[src/rtl/trb_mem_ctrl_if.sv]
// Tracer <-> trace buffer bus. The tracer (master) stores words, raises
// trigger events and requests loads; the memory controller (slave) grants.
interface trb_mem_ctrl_if #(
  parameter int TRB_WIDTH = 32,
  parameter int TRB_DEPTH = 64
);
  localparam int AW = $clog2(TRB_DEPTH);
  localparam int PW = $clog2(TRB_WIDTH);

  logic                 MODE_I;
  logic [AW-1:0]        TRG_DELAY_I;
  logic                 STORE_I;
  logic [TRB_WIDTH-1:0] DATA_I;
  logic                 STORE_PERM_O;
  logic                 TRG_EVENT_I;
  logic [PW-1:0]        EVENT_POS_I;
  logic                 TRG_DELAYED_O;
  logic                 LOAD_REQUEST_I;
  logic                 LOAD_GRANT_O;
  logic [TRB_WIDTH-1:0] DATA_O;
  logic [AW-1:0]        TRG_ADDR_O;
  logic [PW-1:0]        EVENT_POS_O;
  logic [AW:0]          FILL_O;

  modport master (
    output MODE_I, TRG_DELAY_I, STORE_I, DATA_I, TRG_EVENT_I, EVENT_POS_I,
           LOAD_REQUEST_I,
    input  STORE_PERM_O, TRG_DELAYED_O, LOAD_GRANT_O, DATA_O, TRG_ADDR_O,
           EVENT_POS_O, FILL_O
  );

  modport slave (
    input  MODE_I, TRG_DELAY_I, STORE_I, DATA_I, TRG_EVENT_I, EVENT_POS_I,
           LOAD_REQUEST_I,
    output STORE_PERM_O, TRG_DELAYED_O, LOAD_GRANT_O, DATA_O, TRG_ADDR_O,
           EVENT_POS_O, FILL_O
  );
endinterface

[src/rtl/trb_mem_ctrl.sv]
// Trace buffer memory controller. Trace mode: ring buffer that keeps
// capturing until TRG_DELAY_I words after the trigger, then replays the
// buffer oldest-first forever. Stream mode: plain FIFO between tracer stores
// and loads. All outputs are registered.
module trb_mem_ctrl #(
  parameter int TRB_WIDTH = 32,
  parameter int TRB_DEPTH = 64
) (
  input logic            FPGA_CLK_I,
  input logic            RST_NI,
  trb_mem_ctrl_if.slave  bus
);
  localparam int AW = $clog2(TRB_DEPTH);
  localparam int PW = $clog2(TRB_WIDTH);
  localparam logic [AW:0] FULL_CNT = (AW+1)'(TRB_DEPTH);

  localparam logic [1:0] S_FILL = 2'd0;
  localparam logic [1:0] S_POST = 2'd1;
  localparam logic [1:0] S_DONE = 2'd2;
  localparam logic [1:0] S_READ = 2'd3;

  logic [TRB_WIDTH-1:0] r_mem [TRB_DEPTH];

  logic [1:0]           r_state;
  logic                 r_mode;
  logic                 r_mode_vld;
  logic [AW-1:0]        r_wr_ptr;
  logic [AW-1:0]        r_rd_ptr;
  logic [AW:0]          r_count;
  logic [AW-1:0]        r_cnt;
  logic                 r_perm;
  logic                 r_grant;
  logic                 r_delayed;
  logic [TRB_WIDTH-1:0] r_data;
  logic [AW-1:0]        r_trg_addr;
  logic [PW-1:0]        r_evt_pos;

  logic                 w_mode;
  logic                 w_wr_acc;
  logic                 w_can_rd;
  logic                 w_rd_acc;
  logic                 w_trg_arm;
  logic                 w_enter_done;
  logic [1:0]           w_state_nxt;
  logic [AW-1:0]        w_cnt_nxt;
  logic [AW-1:0]        w_wr_ptr_nxt;
  logic [AW:0]          w_count_nxt;
  logic                 w_perm_nxt;

  // Mode is live until the first edge after reset, then frozen
  assign w_mode       = r_mode_vld ? r_mode : bus.MODE_I;
  assign w_wr_acc     = bus.STORE_I & r_perm;
  assign w_can_rd     = w_mode ? (r_count != '0)
                               : ((r_state == S_DONE) | (r_state == S_READ));
  assign w_rd_acc     = bus.LOAD_REQUEST_I & ~r_grant & w_can_rd & r_mode_vld;
  assign w_trg_arm    = w_mode | (r_state == S_FILL);
  assign w_wr_ptr_nxt = w_wr_acc ? r_wr_ptr + AW'(1) : r_wr_ptr;
  assign w_enter_done = ~w_mode & ((r_state == S_FILL) | (r_state == S_POST))
                      & (w_state_nxt == S_DONE);

  // Trace-mode capture/readout sequencing and post-trigger countdown
  always_comb begin
    w_state_nxt = r_state;
    w_cnt_nxt   = r_cnt;
    if (!w_mode) begin
      case (r_state)
        S_FILL: if (w_wr_acc && bus.TRG_EVENT_I) begin
          w_cnt_nxt   = bus.TRG_DELAY_I;
          w_state_nxt = (bus.TRG_DELAY_I == '0) ? S_DONE : S_POST;
        end
        S_POST: if (w_wr_acc) begin
          w_cnt_nxt = r_cnt - AW'(1);
          if (r_cnt == AW'(1)) w_state_nxt = S_DONE;
        end
        S_DONE: if (w_rd_acc) w_state_nxt = S_READ;
        default: w_state_nxt = S_DONE;
      endcase
    end
  end

  // Occupancy: FIFO count in stream mode, saturating valid-word count in trace
  always_comb begin
    w_count_nxt = r_count;
    if (w_mode)
      w_count_nxt = r_count + {{AW{1'b0}}, w_wr_acc} - {{AW{1'b0}}, w_rd_acc};
    else if (w_wr_acc && (r_count != FULL_CNT))
      w_count_nxt = r_count + (AW+1)'(1);
  end

  // Permission is registered so the tracer sees it from a clean flop
  always_comb begin
    if (w_mode) w_perm_nxt = (w_count_nxt < FULL_CNT);
    else        w_perm_nxt = (w_state_nxt == S_FILL) | (w_state_nxt == S_POST);
  end

  // Storage array; contents deliberately survive reset
  always_ff @(posedge FPGA_CLK_I) begin
    if (w_wr_acc) r_mem[r_wr_ptr] <= bus.DATA_I;
  end

  // Control state, pointers and registered outputs
  always_ff @(posedge FPGA_CLK_I or negedge RST_NI) begin
    if (!RST_NI) begin
      r_state    <= S_FILL;
      r_mode     <= 1'b0;
      r_mode_vld <= 1'b0;
      r_wr_ptr   <= '0;
      r_rd_ptr   <= '0;
      r_count    <= '0;
      r_cnt      <= '0;
      r_perm     <= 1'b0;
      r_grant    <= 1'b0;
      r_delayed  <= 1'b0;
      r_data     <= '0;
      r_trg_addr <= '0;
      r_evt_pos  <= '0;
    end else begin
      r_mode_vld <= 1'b1;
      if (!r_mode_vld) r_mode <= bus.MODE_I;
      r_state    <= w_state_nxt;
      r_cnt      <= w_cnt_nxt;
      r_wr_ptr   <= w_wr_ptr_nxt;
      r_count    <= w_count_nxt;
      r_perm     <= w_perm_nxt;
      r_grant    <= w_rd_acc;
      r_delayed  <= ~w_mode & ((r_state == S_DONE) | (r_state == S_READ));
      if (w_rd_acc) begin
        r_data   <= r_mem[r_rd_ptr];
        r_rd_ptr <= r_rd_ptr + AW'(1);
      end else if (w_enter_done) begin
        // Slot about to be overwritten next is the oldest one kept
        r_rd_ptr <= w_wr_ptr_nxt;
      end
      if (w_wr_acc && bus.TRG_EVENT_I && w_trg_arm) begin
        r_trg_addr <= r_wr_ptr;
        r_evt_pos  <= bus.EVENT_POS_I;
      end
    end
  end

  assign bus.STORE_PERM_O  = r_perm;
  assign bus.LOAD_GRANT_O  = r_grant;
  assign bus.TRG_DELAYED_O = r_delayed;
  assign bus.DATA_O        = r_data;
  assign bus.TRG_ADDR_O    = r_trg_addr;
  assign bus.EVENT_POS_O   = r_evt_pos;
  assign bus.FILL_O        = r_count;
endmodule

[src/flat_wrapper.sv]
// flat-port wrapper written by rule: the top's interface ports become plain ports
module trb_mem_ctrl_flat 
#(
  parameter int TRB_WIDTH = 32,
  parameter int TRB_DEPTH = 64
)
  (FPGA_CLK_I, RST_NI, bus_MODE_I, bus_TRG_DELAY_I, bus_STORE_I, bus_DATA_I, bus_TRG_EVENT_I, bus_EVENT_POS_I, bus_LOAD_REQUEST_I, bus_STORE_PERM_O, bus_TRG_DELAYED_O, bus_LOAD_GRANT_O, bus_DATA_O, bus_TRG_ADDR_O, bus_EVENT_POS_O, bus_FILL_O);
  trb_mem_ctrl_if #(.TRB_WIDTH(TRB_WIDTH), .TRB_DEPTH(TRB_DEPTH)) bus_i ();
  input logic FPGA_CLK_I;
  input logic RST_NI;
  input wire logic [$bits(bus_i.MODE_I)-1:0] bus_MODE_I;
  input wire logic [$bits(bus_i.TRG_DELAY_I)-1:0] bus_TRG_DELAY_I;
  input wire logic [$bits(bus_i.STORE_I)-1:0] bus_STORE_I;
  input wire logic [$bits(bus_i.DATA_I)-1:0] bus_DATA_I;
  input wire logic [$bits(bus_i.TRG_EVENT_I)-1:0] bus_TRG_EVENT_I;
  input wire logic [$bits(bus_i.EVENT_POS_I)-1:0] bus_EVENT_POS_I;
  input wire logic [$bits(bus_i.LOAD_REQUEST_I)-1:0] bus_LOAD_REQUEST_I;
  output wire logic [$bits(bus_i.STORE_PERM_O)-1:0] bus_STORE_PERM_O;
  output wire logic [$bits(bus_i.TRG_DELAYED_O)-1:0] bus_TRG_DELAYED_O;
  output wire logic [$bits(bus_i.LOAD_GRANT_O)-1:0] bus_LOAD_GRANT_O;
  output wire logic [$bits(bus_i.DATA_O)-1:0] bus_DATA_O;
  output wire logic [$bits(bus_i.TRG_ADDR_O)-1:0] bus_TRG_ADDR_O;
  output wire logic [$bits(bus_i.EVENT_POS_O)-1:0] bus_EVENT_POS_O;
  output wire logic [$bits(bus_i.FILL_O)-1:0] bus_FILL_O;
  assign bus_i.MODE_I = bus_MODE_I;
  assign bus_i.TRG_DELAY_I = bus_TRG_DELAY_I;
  assign bus_i.STORE_I = bus_STORE_I;
  assign bus_i.DATA_I = bus_DATA_I;
  assign bus_i.TRG_EVENT_I = bus_TRG_EVENT_I;
  assign bus_i.EVENT_POS_I = bus_EVENT_POS_I;
  assign bus_i.LOAD_REQUEST_I = bus_LOAD_REQUEST_I;
  assign bus_STORE_PERM_O = bus_i.STORE_PERM_O;
  assign bus_TRG_DELAYED_O = bus_i.TRG_DELAYED_O;
  assign bus_LOAD_GRANT_O = bus_i.LOAD_GRANT_O;
  assign bus_DATA_O = bus_i.DATA_O;
  assign bus_TRG_ADDR_O = bus_i.TRG_ADDR_O;
  assign bus_EVENT_POS_O = bus_i.EVENT_POS_O;
  assign bus_FILL_O = bus_i.FILL_O;
  trb_mem_ctrl #(.TRB_WIDTH(TRB_WIDTH), .TRB_DEPTH(TRB_DEPTH)) u_core (.FPGA_CLK_I(FPGA_CLK_I), .RST_NI(RST_NI), .bus(bus_i));
endmodule
[config.mk]
export PLATFORM = asap7
export DESIGN_NAME = trb_mem_ctrl_flat
export DESIGN_NICKNAME = d
export VERILOG_FILES = /design/src/rtl/trb_mem_ctrl_if.sv /design/src/rtl/trb_mem_ctrl.sv /design/src/flat_wrapper.sv
export SDC_FILE = /design/constraint.sdc
export NUM_CORES = 2
export LEC_CHECK = 0
export BUFFER_PORTS_ARGS = -buffer_cell BUFx4_ASAP7_75t_R
export CORE_ASPECT_RATIO = 0.9
export CORE_UTILIZATION = 35
export CORNER = BC
export DETAILED_ROUTE_END_ITERATION = 6
export HOLD_SLACK_MARGIN = 5.0
export PLACE_DENSITY = 0.51
export SETUP_SLACK_MARGIN = 2.0
export SYNTH_ARGS = -nofsm -noshare
export SYNTH_HDL_FRONTEND = slang
export SYNTH_SLANG_ARGS = --single-unit
export TNS_END_PERCENT = 20
[constraint.sdc]
# times in ps, capacitances in fF
create_clock -name FPGA_CLK_I -period 740 [get_ports FPGA_CLK_I]
set_input_delay 148 -clock FPGA_CLK_I [delete_from_list [all_inputs] [get_ports FPGA_CLK_I]]
set_output_delay 148 -clock FPGA_CLK_I [all_outputs]
set_load 5 [all_outputs]
* Word-level counts from Yosys, hierarchy flattened
Memories as Yosys holds them, arrays and structs flattened. A register that Yosys moved wholly into a read port is not among the register bits.
Cells that the tools add are included.
** Word-level totals
- Register bits after elaboration :: 43
- Bits in writable memories :: 2048
- Bits of input ports :: 49
- Logic and storage cells :: 73
- Memories :: 1
** Memory list
- u_core.r_mem :: words 64, bits a word 32, read ports 1, clocked after Yosys merged registers in 1, write ports 1, line trb_mem_ctrl.sv:22 : logic [TRB_WIDTH-1:0] r_mem [TRB_DEPTH];
** Operators by class
- $add $sub $neg :: 6
- $lt $le $gt $ge :: 1
- Eq/ne operators :: 9
- Mux-type cells :: 20
- Bitwise operators :: 13
- Reductions and logical operators :: 11
** Operators with widths (count)
- $mux W6 :: 5
- $mux W7 :: 2
- $add A6 B1 Y6 const B :: 2
- $mux W2 :: 6
- $pmux W6 S2 :: 1
- $add A7 B1 Y7 :: 1
- $add A7 B1 Y7 const B :: 1
- $and A1 B1 Y1 :: 7
- $lt A7 B7 Y1 const B :: 1
- $ne A7 B7 Y1 const B :: 1
- $reduce_bool A7 Y1 :: 1
- $sub A7 B1 Y7 :: 1
- $eq A2 B2 Y1 const B :: 3
- $eq A6 B1 Y1 const B :: 1
- $logic_not A6 Y1 :: 1
- $pmux W2 S3 :: 1
- $sub A6 B1 Y6 const B :: 1
- $mux W1 :: 5
- $eq A2 B1 Y1 const B :: 2
- $logic_not A2 Y1 :: 2
- $or A1 B1 Y1 :: 4
- $reduce_and A4 Y1 :: 1
- $reduce_bool A2 Y1 :: 2
- $logic_and A1 B1 Y1 :: 3
- other kinds (4) :: 5

* Depth between registers and ports, before layout
- Depth after elaboration :: 12
- Mapped depth :: 15

* Worst setup path after synthesis
Ideal clock, no wire load.
- Path type :: input-to-reg
- From :: in bus_LOAD_REQUEST_I
- To :: reg u_core.r_perm, in the netlist u_core.bus.STORE_PERM_O
- Library setup time :: 14.9 ps
- Arrival :: 401.6 ps
- Required time :: 725.1 ps
- Slack :: 323.5 ps
- Stages on the path :: 14
- Buffers on the path :: 2
- Path through :: NAND2x1 > AO21x1 > AO211x2 > INVx1 > BUFx4f > BUFx3 > NAND2x1 > AOI21x1 > FAx1 > AND3x1 > INVx1 > OAI21x1 > XNOR2x2 > AO22x1
** On the way
- Word-level cells in the longest chain between the ends :: 9
- Elaborated cells between the ends (all ways) :: 13
- Classes of those cells :: 1 x add/sub; 1 x order compare; 1 x eq/ne; 5 x mux; 4 x bitwise; 1 x reduce/logical
** RTL lines
- from (decl) :: line flat_wrapper.sv:17 : input wire logic [$bits(bus_i.LOAD_REQUEST_I)-1:0] bus_LOAD_REQUEST_I;
- $and A1 B1 Y1 (*) (3 in series) :: line trb_mem_ctrl.sv:55 : assign w_rd_acc = bus.LOAD_REQUEST_I & ~r_grant & w_can_rd & r_mode_vld;
- parallel branches: the longest is 5 deep, another holds $sub A7 B1 Y7
- $mux W1 (*) :: line trb_mem_ctrl.sv:92 : if (w_mode) w_perm_nxt = (w_count_nxt < FULL_CNT);
- named net u_core.w_perm_nxt :: line trb_mem_ctrl.sv:48 : logic w_perm_nxt;
- to (signal assigned) :: line trb_mem_ctrl.sv:124 : r_perm <= w_perm_nxt;
- to (decl) :: line trb_mem_ctrl.sv:31 : logic r_perm;
Mark *: on every way through the listed nets, which the timed path passes.
A chain may end at the register's enable or synchronous reset.

==> results.yml <==
status:
  outcome: "finished, final reports clean"
worst_setup_path:
  path_class: "reg -> reg"
  cp_top_family: "buffers and inverters"
  cp_cell_sequence: "BUFx6f > INVx13 > BUFx6f > BUFx3 > NAND2x1 > OA211x2 > OR4x1 > AO222x2 > OR3x1 > OA211x2"
  critPathBufInv: 4
  critPathMaxFanout: 72
  crit_path_top_delay_cell: "BUFx3"
  worstSetupEndpointType: "register"
  startpoint_type: "register"
  cp.required_ps: 833
  crit_arrival_ps: 633
  slowest_delay_ps: 78
grt:
  gr-total-overflow: 0
  grt_usage_pct: 10.6
  grt_max_degree: 122
  grt_pass1_wl_mm: 54.7
  grt_pass1_vias: 80700
cts:
  cts_resized: 0
  cts_tree: "done"
  clockBufferDepth: 4
  h-tree-depth: 3
  clk_latency_ps: 105
  cts_buffers: 118
  cts_sinks: 2123
  postCtsSetupRepairBufs: 0
  hold_buffers: 0
  root_buffer: "BUFx16f"
  path_clk_slew_ps: 16
power_and_ir_drop:
  cellPowerDensity_nw_per_um2: 10500
  p_leak_nw: 935
  finalPower_w: 0.0152
  p_int_w: 0.0104
  ir_worst_vdd_mv: 3.98
  p_sw_w: 0.00477
  power_frac_seq_pct: 38.3
  p_sw_share_pct: 31.4
  p_comb_share_pct: 33.6
  power.share.clock_pct: 28.1
floorplanning:
  io_pins: 102
  die_w_um: 68.8
  rows: 222
  die_h_um: 62.2
  die_area_um2: 4280
  core_um2: 4000
  start_util_pct: 35.1
synth:
  synth_seq_cells: 2123
  yosys.area.top_type: "DFFHQNx1"
  synth_cell_types: 41
  yosysWarnings: 1
  yosysSeqAreaShare_pct: 44.5
  netlist_instances: 11100
  synth_top_area_share_pct: 42.4
  synth_area_um2: 1410
  async_reset_ff_share_pct: 3.53
  synth_area_leaders: "DFFHQNx1 42%, AO21x1 13%, NOR2x1 13%"
  synth_flop_cell: "DFFHQNx1"
  synth_area_per_cell_um2: 0.126
detailed_routing:
  drt-wirelength-per-cell_um: 3.50
  drt-initial-drc-count: 2104
  drt-total-wl_mm: 39.4
  drt-m2-wl_mm: 17.0
  dr.pass1.iters: 4
  routed_via_density: 8.54
  wl_m3_mm: 18.2
  antenna_left: 0
  post-route-drc-count: 0
  wl_m4_mm: 3.34
  num_vias: 96100
final_layout:
  layout_commonest_cell: "AO21x1"
  finalInstanceArea_um2: 1440
  drive_gt1_share_pct: 16.3
  areaGrowthSynthToFinish_pct: 2.45
  seqCellArea_um2: 626
  multiInputGateArea_um2: 659
  antenna_cells: 0
  nNetsFinal: 10500
  layout_common_cells: "2,166 x AO21x1, 2,069 x NOR2x1, 2,048 x DFFHQNx1"
  fillCellCount: 18000
sta:
  max_slew_margin_pct: 0.554
  rsz0062_at_grt: "false"
  finalCritPeriodShare_pct: 73.0
  fin_setup_tns_ps: 0
  fin_crit_ps: 540
  hold_violations: 0
  fmax_ghz: 1.85
  hold_slack_ps: 40.4
  worst_slew_pin_slew_ps: 318
  setup_viol: 0
  skew_ps: 12.7
  finalMaxSlewViolations: 0
placement:
  port_buffers: 101
  gp_congestion: 0.560
  place_area_um2: 1370
  hpwl_mm: 23.1
flow_run:
  maxCapViolCount: 0
worst_hold_path:
  min_path_type: "reg -> reg"
==> through the flow <==
| step | instances | util (%) | worst slack (ps) |
|---|---|---|---|
| 3_5_place_dp | 11000 | 34.3 | 224 |
| 4_1_cts | 11300 | 36.0 | 227 |
| 2_1_floorplan | 11200 | - | 323 |
| 6_report | 11300 | 36.0 | 200 |
| 5_1_grt | 11300 | 36.0 | 197 |
| 3_3_place_gp | 11000 | 34.3 | 225 |
==> layout make-up <==
cell class / count / share of cell area (%)
clock buffers: 181 / 4.45
clock inverters: 34 / 0.266
inverters: 898 / 2.74
multi-input cells: 7027 / 45.7
flip-flops and latches: 2123 / 43.4
well taps: 668 / 1.35
tie cells: 76 / 0.231
repair buffers: 245 / 1.86
==> logic make-up after synthesis <==
group / after synthesis / share of synthesized area [%]
xor+xnor: 14 / 0.160
compound gates: 3380 / 23.9
flops: 2123 / 44.5
simple gates: 3632 / 22.8
other cells: 1 / 0.00311
buf+inv: 1975 / 8.73
fa+ha+maj: 1 / 0.0145
==> per-layer routing <==
metal	vias up	share of wire, %	global-route usage, %
M1	35400	-	-
M6	0	0	0
M7	-	0	0
M5	0	2.1	1.60
M4	347	8.5	2.07
M2	55300	43	27.0
M3	5104	46	20.9
==> path summary, 6_finish.rpt <==
check	start	endpoint	slack, ps	depth (start not counted)
worst max-delay path	u_core.r_rd_ptr[0]	u_core.bus.DATA_O[21]	200	10
worst min-delay path	u_core.r_state[0]	u_core.r_state[0]	40	1
worst max register to register	u_core.r_rd_ptr[0]	u_core.bus.DATA_O[21]	200	10
worst min register to register	u_core.r_state[0]	u_core.r_state[0]	40	1
max in group asynchronous	RST_NI	u_core.bus.DATA_O[27]	557	2
min in group asynchronous	RST_NI	u_core.bus.STORE_PERM_O	55	1
==> state kept, by name, indices dropped and copies added, names as in the netlist <==
signal and cells:
u_core.r_mode_vld 1, u_core.r_mode 1, u_core.bus.DATA_O 32, u_core.bus.TRG_ADDR_O 6
u_core.bus.STORE_PERM_O 1, u_core.bus.LOAD_GRANT_O 1, u_core.r_wr_ptr 6, u_core.bus.TRG_DELAYED_O 1
u_core.bus.FILL_O 7, u_core.r_state 2, u_core.r_cnt 6, u_core.bus.EVENT_POS_O 5
u_core.r_rd_ptr 6, u_core.r_mem 2048
==> worst register-to-register path, stage by stage (launching register included) <==
cell         delay, ps
DFFASRHQNx1         44
BUFx6f              28
INVx13              95
BUFx6f              63
BUFx3              135
NAND2x1             27
OA211x2             31
OR4x1               27
AO222x2             30
OR3x1               21
OA211x2             29
==> cell usage after synthesis, drive strengths merged (2+ instances only) <==
cell type,n
AND2,164
AND3,35
AND4,22
AND5,3
AO21,2166
AO22,29
AO221,22
AO222,8
AO32,31
AO33,68
AOI21,23
AOI22,2
BUF,1077
DFFASRHQN,75
DFFHQN,2048
INV,898
NAND2,1090
NAND3,2
NOR2,2071
OA21,59
OA211,859
OA22,9
OA33,48
OAI21,53
OR2,11
OR3,97
OR4,130
OR5,7
XNOR2,14
==> power by group through the flow <==
stage          registers, W  clock network [W]  logic, W
2_1_floorplan       0.00590                  0   0.00417
3_3_place_gp        0.00597                  0   0.00505
3_5_place_dp        0.00597                  0   0.00505
4_1_cts             0.00582            0.00430   0.00507
5_1_grt             0.00584            0.00442   0.00529
6_report            0.00581            0.00427   0.00510
Power figures use the tool's default switching activity.
